===== config.mk =====
export PLATFORM = ihp-sg13g2
export DESIGN_NAME = dino_runner
export DESIGN_NICKNAME = d
export VERILOG_FILES = /design/src/rtl/dino_pkg.sv /design/src/rtl/dino_lfsr.sv /design/src/rtl/dino_runner.sv
export SDC_FILE = /design/constraint.sdc
export NUM_CORES = 1
export LEC_CHECK = 0
export ABC_CLOCK_PERIOD_IN_PS = 2000
export BUFFER_PORTS_ARGS = -buffer_cell sg13g2_buf_2
export CORE_MARGIN = 24
export CORE_UTILIZATION = 60
export DETAILED_ROUTE_END_ITERATION = 10
export PLACE_DENSITY = 0.95
export SLEW_MARGIN = 15
export SYNTH_ARGS = -nofsm -noshare
export SYNTH_HDL_FRONTEND = slang
export SYNTH_HIERARCHICAL = 1
export SYNTH_SLANG_ARGS = --single-unit

===== constraint.sdc =====
create_clock -name clk -period 2 [get_ports clk]
set_input_delay 0.4 -clock clk [delete_from_list [all_inputs] [get_ports clk]]
set_output_delay 0.4 -clock clk [all_outputs]
set_load 0.03 [all_outputs]

===== src/rtl/dino_pkg.sv =====
`default_nettype none
// ============================================================================
// Module   : dino_pkg
// Purpose  : Shared constants for the dino runner game: LFSR geometry,
//            feedback taps, default seed and obstacle-spawn mode encodings.
// Revision : 1.0 - initial release
// ============================================================================
package dino_pkg;

    localparam int LFSR_W = 8;

    // Fibonacci taps 8,6,5,4 expressed as a bit mask over q[7:0]
    localparam logic [LFSR_W-1:0] LFSR_TAPS = 8'b1011_1000;

    localparam logic [LFSR_W-1:0] DEFAULT_SEED = 8'hA5;

    localparam int OBS_MODE_LFSR  = 0;
    localparam int OBS_MODE_FIXED = 1;

    // Feedback bit: XOR of all tapped positions
    function automatic logic lfsr_feedback(input logic [LFSR_W-1:0] q);
        return ^(q & LFSR_TAPS);
    endfunction

endpackage
`default_nettype wire


===== src/rtl/dino_lfsr.sv =====
`default_nettype none
// ============================================================================
// Module   : dino_lfsr
// Purpose  : 8-bit Fibonacci LFSR that advances one step when en is high.
//            An all-zero seed would lock the register, so it becomes 8'h01.
// Revision : 1.0 - initial release
// ============================================================================
module dino_lfsr
    import dino_pkg::*;
(
    input  logic              clk,
    input  logic              reset,
    input  logic              en,
    input  logic [LFSR_W-1:0] seed,
    output logic [LFSR_W-1:0] q
);

    logic [LFSR_W-1:0] w_seed_safe;

    assign w_seed_safe = (seed == '0) ? {{(LFSR_W-1){1'b0}}, 1'b1} : seed;

    // Shift left, feeding the tap XOR into bit 0
    always_ff @(posedge clk) begin
        if (reset) begin
            q <= w_seed_safe;
        end else if (en) begin
            q <= {q[LFSR_W-2:0], lfsr_feedback(q)};
        end
    end

endmodule
`default_nettype wire


===== src/rtl/dino_runner.sv =====
`default_nettype none
// ============================================================================
// Module   : dino_runner
// Purpose  : Two-row side-scrolling runner game. Obstacles scroll toward
//            column 0 once per game tick; the dino at column 0 jumps on a
//            rising edge of jmp and collides with an obstacle if grounded.
// Revision : 1.0 - initial release
// ============================================================================
module dino_runner
    import dino_pkg::*;
#(
    parameter int                COLS       = 8,
    parameter int                TICK_DIV   = 4,
    parameter int                JUMP_TICKS = 3,
    parameter int                OBS_MODE   = OBS_MODE_LFSR,
    parameter int                OBS_PERIOD = 12,
    parameter int                SCORE_W    = 8,
    parameter logic [LFSR_W-1:0] SEED       = DEFAULT_SEED
) (
    input  logic                 clk,
    input  logic                 reset,
    input  logic                 jmp,
    output logic [2*COLS-1:0]    grid_out,
    output logic                 game_over,
    output logic [SCORE_W-1:0]   score
);

    localparam int TW = (TICK_DIV > 1) ? $clog2(TICK_DIV) : 1;
    localparam int AW = $clog2(JUMP_TICKS + 1);
    localparam int PW = (OBS_PERIOD > 1) ? $clog2(OBS_PERIOD) : 1;

    logic [TW-1:0]     r_tick_cnt;
    logic [COLS-1:0]   r_obs;
    logic [AW-1:0]     r_air_cnt;
    logic              r_jmp;
    logic [LFSR_W-1:0] w_lfsr;
    logic              w_unused_lfsr;

    logic              w_tick;
    logic              w_spawn;
    logic [COLS-1:0]   w_obs_next;
    logic              w_grounded;
    logic              w_collide;
    logic              w_jump_accept;

    // A tick only fires while the game is live, so every tick-driven state
    // freezes automatically after a collision.
    assign w_tick        = (r_tick_cnt == TW'(TICK_DIV - 1)) && !game_over;
    assign w_obs_next    = {w_spawn, r_obs[COLS-1:1]};
    assign w_grounded    = (r_air_cnt == '0);
    // Collision uses the pre-tick air state: a jump launched on this same
    // edge is already too late.
    assign w_collide     = w_tick && w_obs_next[0] && w_grounded;
    assign w_jump_accept = jmp && !r_jmp && w_grounded && !game_over && !w_collide;

    dino_lfsr u_lfsr (
        .clk   (clk),
        .reset (reset),
        .en    (w_tick),
        .seed  (SEED),
        .q     (w_lfsr)
    );

    generate
        if (OBS_MODE == OBS_MODE_FIXED) begin : g_spawn_fixed
            logic [PW-1:0] r_period;
            logic          w_period_hit;

            assign w_period_hit  = (r_period == PW'(OBS_PERIOD - 1));
            assign w_spawn       = w_period_hit;
            assign w_unused_lfsr = ^w_lfsr;

            // Period counter: wraps to 0 on the tick that spawns
            always_ff @(posedge clk) begin
                if (reset) begin
                    r_period <= '0;
                end else if (w_tick) begin
                    r_period <= w_period_hit ? '0 : r_period + PW'(1);
                end
            end
        end else begin : g_spawn_lfsr
            // Keep at least JUMP_TICKS empty columns behind the newest
            // obstacle so every obstacle can be cleared by a single jump.
            assign w_spawn       = (w_lfsr[1:0] == 2'b00) &&
                                   ~|r_obs[COLS-1 -: JUMP_TICKS+1];
            assign w_unused_lfsr = ^w_lfsr[LFSR_W-1:2];
        end
    endgenerate

    // Clock divider producing the game tick
    always_ff @(posedge clk) begin
        if (reset) begin
            r_tick_cnt <= '0;
        end else if (!game_over) begin
            r_tick_cnt <= (r_tick_cnt == TW'(TICK_DIV - 1)) ? '0 : r_tick_cnt + TW'(1);
        end
    end

    // Game state: obstacles, jump timer, score and collision flag
    always_ff @(posedge clk) begin
        if (reset) begin
            r_obs     <= '0;
            r_air_cnt <= '0;
            r_jmp     <= 1'b0;
            score     <= '0;
            game_over <= 1'b0;
        end else begin
            r_jmp <= jmp;

            if (w_tick) begin
                r_obs <= w_obs_next;
                if (w_collide) begin
                    game_over <= 1'b1;
                end else if (score != '1) begin
                    score <= score + SCORE_W'(1);
                end
            end

            if (w_jump_accept) begin
                r_air_cnt <= AW'(JUMP_TICKS);
            end else if (w_tick && !w_grounded) begin
                r_air_cnt <= r_air_cnt - AW'(1);
            end
        end
    end

    // Display: lower row carries obstacles plus the grounded dino, upper row
    // carries the airborne dino at column 0 only.
    assign grid_out[COLS-1:0]      = r_obs | {{(COLS-1){1'b0}}, w_grounded};
    assign grid_out[2*COLS-1:COLS] = {{(COLS-1){1'b0}}, !w_grounded};

endmodule
`default_nettype wire


===== ihp-sg13g2_excerpts/config.mk =====
# Some lines of ihp-sg13g2/config.mk
# A value set with ?= is a default, which the design's own settings replace.
export DONT_USE_CELLS += \
sg13g2_lgcp_1 \
sg13g2_sighold \
sg13g2_slgcp_1 \
sg13g2_dfrbp_2
export IO_PLACER_V ?= Metal2
export IO_PLACER_H ?= Metal3
export CORE_MARGIN ?= 17.5
export PLACE_DENSITY ?= 0.65
export MIN_ROUTING_LAYER    ?= Metal2
export MAX_ROUTING_LAYER    ?= Metal5

===== ihp-sg13g2_excerpts/tech.lef =====
# Some lines of ihp-sg13g2/lef/sg13g2_tech.lef
LAYER Metal2
  TYPE ROUTING ;
  DIRECTION VERTICAL ;
  PITCH 0.48 ;
  WIDTH 0.20 ;
END Metal2
LAYER Metal3
  TYPE ROUTING ;
  DIRECTION HORIZONTAL ;
  PITCH 0.42 ;
  WIDTH 0.20 ;
END Metal3
LAYER Metal4
  TYPE ROUTING ;
  DIRECTION VERTICAL ;
  PITCH 0.48 ;
  WIDTH 0.20 ;
END Metal4
LAYER Metal5
  TYPE ROUTING ;
  DIRECTION HORIZONTAL ;
  PITCH 0.42 ;
  WIDTH 0.20 ;
END Metal5
# Some lines of ihp-sg13g2/lef/sg13g2_stdcell.lef
SITE CoreSite
  CLASS CORE ;
  SIZE 0.48 BY 3.78 ;
END CoreSite

===== ihp-sg13g2_excerpts/setRC.tcl =====
# Some lines of ihp-sg13g2/setRC.tcl
# kohm/um and pF/um, for estimates until the routed wires are extracted.
set_layer_rc -layer Metal2 -resistance 2.53519E-03 -capacitance 1.69121E-04
set_layer_rc -layer Metal3 -resistance 1.54329E-03 -capacitance 1.82832E-04
set_layer_rc -layer Metal4 -resistance 6.31424E-04 -capacitance 1.66454E-04
set_layer_rc -layer Metal5 -resistance 6.84051E-04 -capacitance 8.57431E-05
set_wire_rc -signal -resistance 2.07259E-03 -capacitance 1.73072E-04
set_wire_rc -clock -resistance 2.48603E-03 -capacitance 1.44812E-04

===== ihp-sg13g2_excerpts/cells.lib =====
/* Excerpt of the cell library that the flow read, with its values unchanged. It holds, for a
   selection of cell families, the type with the most instances after synthesis (run 1). It also
   covers part of the worst setup path after layout (run 1). Some of that path's arcs have their
   delay table, with only the index points near the path's slews and loads. Other cells, attributes
   and tables are omitted. */
/* ihp-sg13g2/lib/sg13g2_stdcell_typ_1p20V_25C.lib */
library (sg13g2_stdcell_typ_1p20V_25C) {
  delay_model : table_lookup;
  capacitive_load_unit (1,pf);
  leakage_power_unit : "1pW";
  time_unit : "1ns";
  voltage_unit : "1V";
  nom_temperature : 25;
  nom_voltage : 1.2;
  operating_conditions (sg13g2_stdcell_typ_1p20V_25C) {
    process : 1;
    temperature : 25;
    voltage : 1.2;
  }
  lu_table_template (TIMING_DELAY_7x7ds1) {
    variable_1 : input_net_transition;
    variable_2 : total_output_net_capacitance;
  }
  cell (sg13g2_a21oi_1) {
    area : 9.072;
    cell_leakage_power : 114.477;
    pin (Y) {
      direction : "output";
      function : "!((A1*A2)+B1)";
    }
    pin (A1) {
      direction : "input";
      capacitance : 0.00301392;
    }
    pin (A2) {
      direction : "input";
      capacitance : 0.00304949;
    }
    pin (B1) {
      direction : "input";
      capacitance : 0.00287829;
    }
  }
  cell (sg13g2_buf_1) {
    area : 7.2576;
    pin (X) {
      direction : "output";
      function : "A";
      timing () {
        related_pin : "A";
        timing_sense : positive_unate;
        timing_type : combinational;
        cell_rise (TIMING_DELAY_7x7ds1) {
          index_1 ("0.0966, 0.174, 0.3294, 0.6408");
          index_2 ("0.001, 0.0234, 0.039, 0.0648");
          values ( \
            "0.0829743, 0.149228, 0.192875, 0.26469", \
            "0.103788, 0.170779, 0.214343, 0.286279", \
            "0.132908, 0.202704, 0.246186, 0.317797", \
            "0.172056, 0.249008, 0.292117, 0.363637" \
          );
        }
      }
    }
    pin (A) {
      direction : "input";
      capacitance : 0.00226339;
    }
  }
  cell (sg13g2_dfrbpq_1) {
    area : 48.9888;
    cell_leakage_power : 510.516;
    pin (Q) {
      direction : "output";
      function : "IQ";
      timing () {
        related_pin : "CLK";
        timing_sense : non_unate;
        timing_type : rising_edge;
        cell_fall (TIMING_DELAY_7x7ds1) {
          index_1 ("0.0186, 0.0966, 0.174");
          index_2 ("0.001, 0.0234");
          values ( \
            "0.154285, 0.209118", \
            "0.191894, 0.246853", \
            "0.217177, 0.272107" \
          );
        }
      }
    }
    pin (CLK) {
      direction : "input";
      capacitance : 0.00276968;
    }
    pin (D) {
      direction : "input";
      capacitance : 0.00141962;
    }
    pin (RESET_B) {
      direction : "input";
      capacitance : 0.00508666;
    }
    ff (IQ,IQN) {
      clear : "RESET_B'";
      clocked_on : "CLK";
      next_state : "D";
    }
  }
  cell (sg13g2_inv_1) {
    area : 5.4432;
    pin (Y) {
      direction : "output";
      function : "!(A)";
      timing () {
        related_pin : "A";
        timing_sense : negative_unate;
        timing_type : combinational;
        cell_rise (TIMING_DELAY_7x7ds1) {
          index_1 ("0.3294, 0.6408, 1.263");
          index_2 ("0.001, 0.0234, 0.039");
          values ( \
            "0.06145, 0.213087, 0.276414", \
            "0.0755205, 0.288689, 0.374069", \
            "0.0904964, 0.386189, 0.508826" \
          );
        }
      }
    }
    pin (A) {
      direction : "input";
      capacitance : 0.00286745;
    }
  }
  cell (sg13g2_nand2_1) {
    area : 7.2576;
    cell_leakage_power : 81.2456;
    pin (Y) {
      direction : "output";
      function : "!(A*B)";
    }
    pin (A) {
      direction : "input";
      capacitance : 0.00288593;
    }
    pin (B) {
      direction : "input";
      capacitance : 0.00297812;
    }
  }
  cell (sg13g2_nand3b_1) {
    area : 12.7008;
    pin (Y) {
      direction : "output";
      function : "!(!A_N*B*C)";
      timing () {
        related_pin : "A_N";
        timing_sense : positive_unate;
        timing_type : combinational;
        cell_fall (TIMING_DELAY_7x7ds1) {
          index_1 ("0.0186, 0.0966");
          index_2 ("0.0234, 0.039, 0.0648, 0.108");
          values ( \
            "0.214057, 0.307378, 0.461502, 0.71923", \
            "0.245637, 0.339225, 0.493611, 0.751407" \
          );
        }
      }
    }
    pin (A_N) {
      direction : "input";
      capacitance : 0.00222256;
    }
    pin (B) {
      direction : "input";
      capacitance : 0.00297309;
    }
    pin (C) {
      direction : "input";
      capacitance : 0.00298984;
    }
  }
  cell (sg13g2_o21ai_1) {
    area : 9.072;
    pin (Y) {
      direction : "output";
      function : "!((A1+A2)*B1)";
      timing () {
        related_pin : "A2";
        timing_sense : negative_unate;
        timing_type : combinational;
        cell_fall (TIMING_DELAY_7x7ds1) {
          index_1 ("0.0186, 0.0966");
          index_2 ("0.001, 0.0234");
          values ( \
            "0.0393224, 0.133673", \
            "0.0625656, 0.168741" \
          );
        }
      }
    }
    pin (A1) {
      direction : "input";
      capacitance : 0.00337155;
    }
    pin (A2) {
      direction : "input";
      capacitance : 0.0033406;
    }
    pin (B1) {
      direction : "input";
      capacitance : 0.00320963;
    }
  }
}

After elaboration in Yosys (flattened, before gate mapping)
Cells that the tools add are included.
W data, S select, Z words.

storage, ports and cells
  register bits after elaboration = 30
  output and inout port bits = 25
  logic and storage cells = 38

cells by class
  $add $sub $neg = 3
  equal/unequal tests = 2
  mux-type cells = 3
  bitwise logic cells = 2
  reduce and logical (&&, ||, !) cells = 21

operators with widths
  operator               number
  $logic_and A1 B1 Y1    9
  $add A8 B1 Y8 const B  1
  $ne A8 B8 Y1 const B   1
  $or A8 B1 Y8           1
  $reduce_xor A8 Y1      1
  $mux W2                3
  $logic_not A1 Y1       5
  $logic_not A2 Y1       2
  $reduce_or A4 Y1       1
  $reduce_and A3 Y1      1
  $add A2 B1 Y2 const B  1
  $eq A2 B2 Y1 const B   1
  $reduce_and A2 Y1      1
  $reduce_bool A2 Y1     1
  $sub A2 B1 Y2 const B  1
  $not A1 Y1             1

Depth between registers and ports, before layout
Gate-level depths: netlist (run 1).

  word-level depth = 7
  mapped depth = 7
  depth with buffers taken out = 5

Cells and area by module
The synthesis (run 1) kept the hierarchy.

by module, submodules not included
  module       instances  cells each  area an instance (um2)
  dino_runner  1          132         2,059.3
  dino_lfsr    1          50          796.5

Least setup slack after synthesis (run 1)
OpenSTA, ideal clock, no wires.

  kind = register to register
  start point = register game_over
  end point = register u_lfsr.q[0]
  arrival = 939 ps
  path slack = 932 ps
  stages on the path, launching flop included = 7
  cell sequence = dfrbpq_1 > nand3b_1 > buf_4 > inv_1 > buf_2 > nor2b_1 > a221oi_1

between the ends
  longest elaborated chain between the ends = 2

ends and longest elaborated chain
  item                    line                source
  from (decl)             dino_runner.sv:24   output logic game_over,
  from (signal assigned)  dino_runner.sv:106  game_over <= 1'b0;
  from (signal assigned)  dino_runner.sv:113  game_over <= 1'b1;
  $logic_not A1 Y1        -
  $logic_and A1 B1 Y1     dino_runner.sv:48   assign w_tick = (r_tick_cnt == TW'(TICK_DIV - 1)) && !game_over;
  via w_tick              dino_runner.sv:39   logic w_tick;
  to (signal assigned)    dino_lfsr.sv:25     q <= w_seed_safe;
  to (signal assigned)    dino_lfsr.sv:27     q <= {q[LFSR_W-2:0], lfsr_feedback(q)};
  to (decl)               dino_lfsr.sv:15     output logic [LFSR_W-1:0] q

The timed path passes the listed nets, and every way through them passes these cells.
A chain may end at the register's enable or synchronous reset.

Worst setup path after layout (run 1)
  start point = register game_over
  end point = register u_lfsr.q[4]

The elaborated chain is that of the path after synthesis.

Use of the excerpt's cells after synthesis (run 1)
instances and area
  cell type                      number  total area (um2)
  dfrbpq_1                       30      1,469.7
  nand2_1                        27      196.0
  a21oi_1                        23      208.7
  buf_1                          18      130.6
  o21ai_1                        8       72.6
  inv_1                          8       43.5
  nand3b_1                       1       12.7
  types not in the excerpt (20)  67      722.1
  total                          182     2,855.9

Worst setup path after layout (run 1), arc by arc
With extracted wires. A load is pins plus wire; the timer also models wire resistance, so a delay can differ from the table's value at that load.

launch
  kind = register to register
  clock arrival at the launching flip-flop = 0.2162 ns

arcs
  cell type  timing arc  edges       input wire delay (ns)  slew at the input (ns)  fanout  output load (pF)  arc delay (ns)  arrival at the output (ns)
  dfrbpq_1   CLK->Q      rise->fall  0.0000                 0.0466                  5       0.0190            0.2119          0.4281
  nand3b_1   A_N->Y      fall->fall  0.0001                 0.0662                  8       0.0395            0.3292          0.7574
  inv_1      A->Y        fall->rise  0.0003                 0.3410                  6       0.0216            0.2036          0.9613
  buf_1      A->X        rise->rise  0.0002                 0.1764                  6       0.0227            0.1690          1.1305
  buf_1      A->X        rise->rise  0.0002                 0.1005                  8       0.0342            0.1800          1.3107
  nor2b_1    A->Y        rise->fall  0.0008                 0.1450                  1       0.0045            0.0644          1.3759
  a21oi_1    B1->Y       fall->rise  0.0001                 0.0432                  1       0.0050            0.0769          1.4528
  o21ai_1    A2->Y       rise->fall  0.0000                 0.0731                  1       0.0038            0.0684          1.5213

end of the path
  arrival = 1.5213 ns
  required time = 2.1007 ns
  path slack = 0.5794 ns

==> results_dict.tcl, run 1 <==
set metrics [dict create \
    fin_ws_ns 0.579 \
    wl_per_cell_um 19.3 \
    comb_power_share_pct 9.0 \
    fin_skew_ns 0.00654 \
    yosysUniqueCellTypes 27 \
    syn_inst 182 \
    crit_path_end "u_lfsr/q[4]" \
    overflow 0 \
    cpPeakStageDelay_ns 0.33 \
    drive_gt1_share_pct 12.4 \
    r2r_start "game_over" \
    cap_violations 0 \
    dpl.hpwl_mm 3.89 \
    taps 0 \
    io_buffers 20 \
    synth.largest_area_cell "dfrbpq_1" \
    yosysTopAreaCellShare_pct 51.5 \
    ff2ff_setup_slack_ns 0.58 \
    period_needed_ns 1.42 \
    rsz0062_at_grt "no" \
    vias 1295 \
    status "completed" \
    yosys_warnings 4 \
    cp.arrival_ns 1.52 \
    routabilityCongestion 0.487 \
    clock_sinks 30 \
    cts_buffers 9 \
    ctsResizeCount 0 \
    p_clk_share_pct 18.5 \
    clockBufferDepth 2 \
    tns_ns 0 \
    slowest_stage "nand3b_1" \
    ctsHtreeMaxLevel 3 \
    tightest_slew_ns 0.341 \
    antenna_found_initial 0 \
    critPathRequiredTime_ns 2.10 \
    placedCellCount 239 \
    grt_usage_pct 5.05 \
    critPathMostFrequentCell "buf_1" \
    synth_xor_xnor_area_share_pct 2.54 \
    dieHeight_um 117 \
    p_total_w 0.00118 \
    slew_headroom_pct 86.4 \
    cts.clk_slew.worst_paths_ns 0.05 \
    drt_iter0_drc 83 \
    start_util_pct 64.7 \
    yosys_register_bits 30 \
    path_cells "nand3b_1 > inv_1 > buf_1 > buf_1 > nor2b_1 > a21oi_1 > o21ai_1" \
    n_fill_cell 193 \
    pin_count 28 \
    reg2reg_to "u_lfsr/q[4]" \
    antenna_left 0 \
    power.share.switching_pct 17.9 \
    critPathKind "register to register" \
    synthSimpleGateAreaFrac_pct 23.5 \
    ctsRootBufferMaster "buf_2" \
    drc 0 \
    slew_violations 0 \
    synth_mux_area_share_pct 1.27 \
    peakVddDrop_mv 4.67 \
    setup_violations 0 \
    start_kind "register" \
    grt_pass1_vias 1236 \
    r2r_cells 7 \
    fp.dieW_um 117 \
    routed_wl_mm 4.82 \
    netlist_top_cells_area "dfrbpq_1 (51%), a21oi_1 (7.3%), nand2_1 (6.9%), buf_1 (4.6%), nor2b_1 (4.1%)" \
    rows 17 \
    area_growth_pct 18.3 \
    synth_comb_area_leader "simple AND/OR/NAND/NOR gates" \
    startpoint "game_over" \
    die-area_um2 13700 \
    hold_path.class "register to register" \
    cp-end-kind "register" \
    final_cells 250 \
    drv_fanout 0 \
    powerDensity_nw_per_um2 348 \
    fin_crit_sh_pct 71.0 \
    syn_area_per_cell_um2 15.7 \
    min_path_cells 2 \
    worst-path-max-fanout 8 \
    nets 253 \
    first_pass_iters 4 \
    ys_seq_area_share_pct 51.5 \
    insertion_delay_ns 0.22 \
    viasPerCell 5.18 \
    grt_pass1_wl_mm 7.65 \
    preCtsSetupSlack_ns 0.595 \
    intPower_w 0.000967 \
    postCtsHoldBufs 0 \
    antenna_cells 0 \
    cts_setup_buffers 0 \
    hold_viol 0 \
    leakage_nw 80.0 \
    fmax_ghz 0.704 \
    core_area_um2 4410 \
    p_switching_w 0.000211 \
    grt_max_degree 9 \
    mappedNetlistArea_um2 2860 \
    p_seq_share_pct 72.5 \
    cts_tree "built" \
    synth-compound-area-share_pct 12.4 \
]
[worst max-delay path, delay by kind of cell, from the launching register on]
| family | cells | cell delay, ns |
|---|---|---|
| simple gates | 2 | 0.39 |
| buf+inv | 3 | 0.55 |
| flops | 1 | 0.21 |
| compound gates | 2 | 0.15 |
[cell families after synthesis]
kind of cell	count (synthesis)
other cells	3
flops	30
simple gates	75
xor+xnor	5
buf+inv	31
mux	2
compound gates	36
[sequential cells by signal, summed over array words and instances (netlist names)]
name	cells
r_jmp	1
game_over	1
r_air_cnt	2
r_tick_cnt	2
u_lfsr/q	8
score	8
r_obs	8
[per-stage QoR]
stage	hold slack (ns)	util (%)	instance area (µm²)
final	0.311	76.6	3380
after global routing	0.324	76.6	3380
after CTS	0.314	76.6	3380
after detailed placement	0.301	74.5	3290
after global placement	0.287	74.5	3290
after floorplan	0.277	-	3210
[worst min path at each step]
stage,end,from,slack (ns)
finish,r_obs[0],r_obs[0],0.31
floorplan,r_obs[0],r_obs[0],0.28
detailed placement,score[1],score[1],0.30
global placement,r_obs[0],r_obs[0],0.29
global route,r_jmp,jmp,0.32
CTS,score[1],score[1],0.31
[cells in the mapped netlist]
cell type,instances
nand3b_1,1
tiehi,2
o21ai_1,8
inv_1,8
a221oi_1,4
buf_4,2
xnor2_1,3
nor2_1,7
xor2_1,2
mux2_1,2
a21oi_2,1
tielo,1
or2_1,2
nor3_1,8
nand2_1,27
nor4_2,1
a21oi_1,23
nor2b_1,13
dfrbpq_1,30
nand4_1,1
or4_1,1
nand3_1,5
buf_1,18
buf_2,3
nor4_1,1
and4_1,5
and2_1,3
[area by class of cell]
| type | instances | area (µm²) | share of cell area (%) |
|---|---|---|---|
| clock inverter | 2 | 10.9 | 0.322 |
| clock buffer | 9 | 81.6 | 2.42 |
| tie | 52 | 377 | 11.2 |
| sequential | 30 | 1470 | 43.5 |
| multi-input combinational | 118 | 1130 | 33.6 |
| timing repair buffer | 31 | 261 | 7.73 |
| inverter | 8 | 43.5 | 1.29 |
[cell usage in the layout (no fill, tap or decap)]
cell / n
a21oi_1: 23
a21oi_2: 1
a221oi_1: 4
and2_1: 3
and4_1: 5
buf_1: 11
buf_2: 29
dfrbpq_1: 30
inv_1: 10
mux2_1: 2
nand2_1: 27
nand3_1: 5
nand3b_1: 1
nand4_1: 1
nor2_1: 7
nor2b_1: 13
nor3_1: 8
nor4_1: 1
nor4_2: 1
o21ai_1: 8
or2_1: 2
or4_1: 1
tiehi: 37
tielo: 15
xnor2_1: 3
xor2_1: 2
[per-layer routing]
layer,global-route usage [%],share of wire [%],wire length (µm)
Metal2,14.7,57,2750
Metal5,0,0,0
Metal3,6.48,37,1810
Metal4,0.102,5.4,260
[power by group through the flow]
stage          clock [W]  combinational, W  sequential (W)
5_1_grt         0.000249          0.000121        0.000854
3_5_place_dp           0          0.000105        0.000864
4_1_cts         0.000223          0.000105        0.000853
6_report        0.000218          0.000106        0.000853
2_1_floorplan          0         0.0000850        0.000861
3_3_place_gp           0          0.000100        0.000863
No activity file was read; power rests on OpenSTA's default activity.
==> inputs of run 2 (changes only) <==
--- a/config.mk
+++ b/config.mk
@@ -5,12 +5,13 @@
 export SDC_FILE = /design/constraint.sdc
 export NUM_CORES = 1
 export LEC_CHECK = 0
-export ABC_CLOCK_PERIOD_IN_PS = 2000
+export ABC_CLOCK_PERIOD_IN_PS = 1200
 export BUFFER_PORTS_ARGS = -buffer_cell sg13g2_buf_2
+export CORE_ASPECT_RATIO = 1.4
 export CORE_MARGIN = 24
-export CORE_UTILIZATION = 60
+export CORE_UTILIZATION = 50
 export DETAILED_ROUTE_END_ITERATION = 10
-export PLACE_DENSITY = 0.95
+export PLACE_DENSITY = 0.88
 export SLEW_MARGIN = 15
 export SYNTH_ARGS = -nofsm -noshare
 export SYNTH_HDL_FRONTEND = slang
==> constraint.sdc (replaced) <==
create_clock -name clk -period 1.2 [get_ports clk]
set_input_delay 0.24 -clock clk [delete_from_list [all_inputs] [get_ports clk]]
set_output_delay 0.24 -clock clk [all_outputs]
set_load 0.03 [all_outputs]
==> results_dict.tcl, run 2 (synthesis results as in run 1) <==
set metrics [dict create \
    antenna_cells 0 \
    comb_power_share_pct 8.5 \
    mostFrequentLayoutCell "tiehi" \
    p_switching_w 0.000369 \
    tns_ns 0 \
    grt_max_degree 9 \
    r2r_start "game_over" \
    postCtsHoldBufs 0 \
    first_pass_iters 4 \
    setup_violations 0 \
    antenna_left 0 \
    grt_usage_pct 4.81 \
    n_fill_cell 296 \
    dpl.hpwl_mm 4.04 \
    leakage_nw 144 \
    cts_buffers 9 \
    peakVddDrop_mv 5.07 \
    cp-end-kind "register" \
    status "completed" \
    critPathKind "register to register" \
    dieHeight_um 137 \
    nets 257 \
    ctsHtreeMaxLevel 3 \
    cts_tree "built" \
    die-area_um2 15400 \
    grt_pass1_vias 1281 \
    critPathRequiredTime_ns 1.29 \
    clockBufferDepth 2 \
    grt_pass1_wl_mm 7.88 \
    insertion_delay_ns 0.22 \
    fp.dieW_um 112 \
    viasPerCell 5.19 \
    start_util_pct 51.5 \
    clock_sinks 30 \
    final_core_util_pct 62.3 \
    routabilityCongestion 0.511 \
    dpl_cell_area_um2 3320 \
    ctsResizeCount 0 \
    core_area_um2 5550 \
    p_seq_share_pct 67.5 \
    routed_wl_mm 4.89 \
    drt_iter0_drc 106 \
    cts.clk_slew.worst_paths_ns 0.04 \
    slew_headroom_pct 91.4 \
    finish.instance_area_um2 3460 \
    powerDensity_nw_per_um2 611 \
    p_clk_share_pct 24.0 \
    fin_crit_sh_pct 90.2 \
    hold_viol 0 \
    ff2ff_setup_slack_ns 0.12 \
    reg2reg_to "r_obs[3]" \
    cp.arrival_ns 1.17 \
    wl_per_cell_um 19.2 \
    tightest_slew_ns 0.216 \
    fmax_ghz 0.924 \
    vias 1319 \
    worst-path-max-fanout 7 \
    rows 23 \
    rsz0062_at_grt "no" \
    area_growth_pct 21.2 \
    cap_violations 0 \
    cts_setup_buffers 0 \
    taps 0 \
    fin_skew_ns 0.00216 \
    pin_count 28 \
    antenna_found_initial 0 \
    drc 0 \
    slew_violations 0 \
    startpoint "game_over" \
    reg_top3 "r_obs x8, score x8, u_lfsr/q x8" \
    hold_path.class "input port to register" \
    power.share.switching_pct 17.5 \
    start_kind "register" \
    crit_path_end "r_obs[3]" \
    drive_gt1_share_pct 13.0 \
    period_needed_ns 1.08 \
    final_cell_mix "tiehi (37), dfrbpq_1 (30), nand2_1 (27)" \
    overflow 0 \
    io_buffers 20 \
    ctsRootBufferMaster "buf_4" \
    r2r_cells 6 \
    drv_fanout 0 \
    intPower_w 0.00175 \
]
## run 2: changes by cell type in the layout (fill, tap and decap cells not counted)
cell   before  now
buf_1      11   13
buf_2      29   22
buf_4       0    9
## run 2: through the flow
stage	instances	hold WS, ns	power (W)	setup slack (ns)
after floorplan	231	0.277	0.00158	0.132
after global routing	254	0.187	0.00220	0.00612
after detailed placement	243	0.309	0.00162	0.125
after CTS	254	0.186	0.00212	0.113
final	254	0.187	0.00211	0.118
after global placement	243	0.286	0.00161	0.191
## run 2: worst min-delay path by stage
stage	cells after the start	slack [ns]	end	startpoint
after floorplan	2	0.28	r_obs[0]	r_obs[0]
after global placement	2	0.29	r_obs[0]	r_obs[0]
after detailed placement	2	0.31	r_air_cnt[1]	r_air_cnt[1]
after CTS	3	0.19	r_jmp	jmp
after global routing	3	0.19	r_jmp	jmp
final	3	0.19	r_jmp	jmp
## run 2: critical path, cell delays in order (launching register included)
cell,delay [ns]
dfrbpq_1,0.21
nand3b_1,0.21
inv_1,0.12
buf_2,0.13
buf_1,0.13
nand2_1,0.08
a21oi_1,0.08
## run 2: per-layer routing
metal | track usage (%) | wire length, µm | vias up
Metal5 | 0 | 0 | -
Metal3 | 5.99 | 1690 | 37
Metal1 | - | - | 717
Metal4 | 0.0606 | 175 | 0
Metal2 | 14.1 | 3020 | 565
## run 2: cell type report
cell class                      instances  area, µm²  share of cell area, %
Inverter                                8       43.5                   1.26
Sequential cell                        30       1470                   42.5
Clock inverter                          2       10.9                  0.315
Timing Repair Buffer                   35        294                   8.50
Clock buffer                            9        131                   3.78
Tie cell                               52        377                   10.9
Multi-Input combinational cell        118       1130                   32.8
## run 2: power by group through the flow
stage	Combinational, W	Clock, W	Sequential [W]
final	0.000180	0.000508	0.00143
after global routing	0.000202	0.000569	0.00143
after CTS	0.000177	0.000519	0.00143
after detailed placement	0.000176	0	0.00144
after global placement	0.000171	0	0.00144
after floorplan	0.000142	0	0.00144
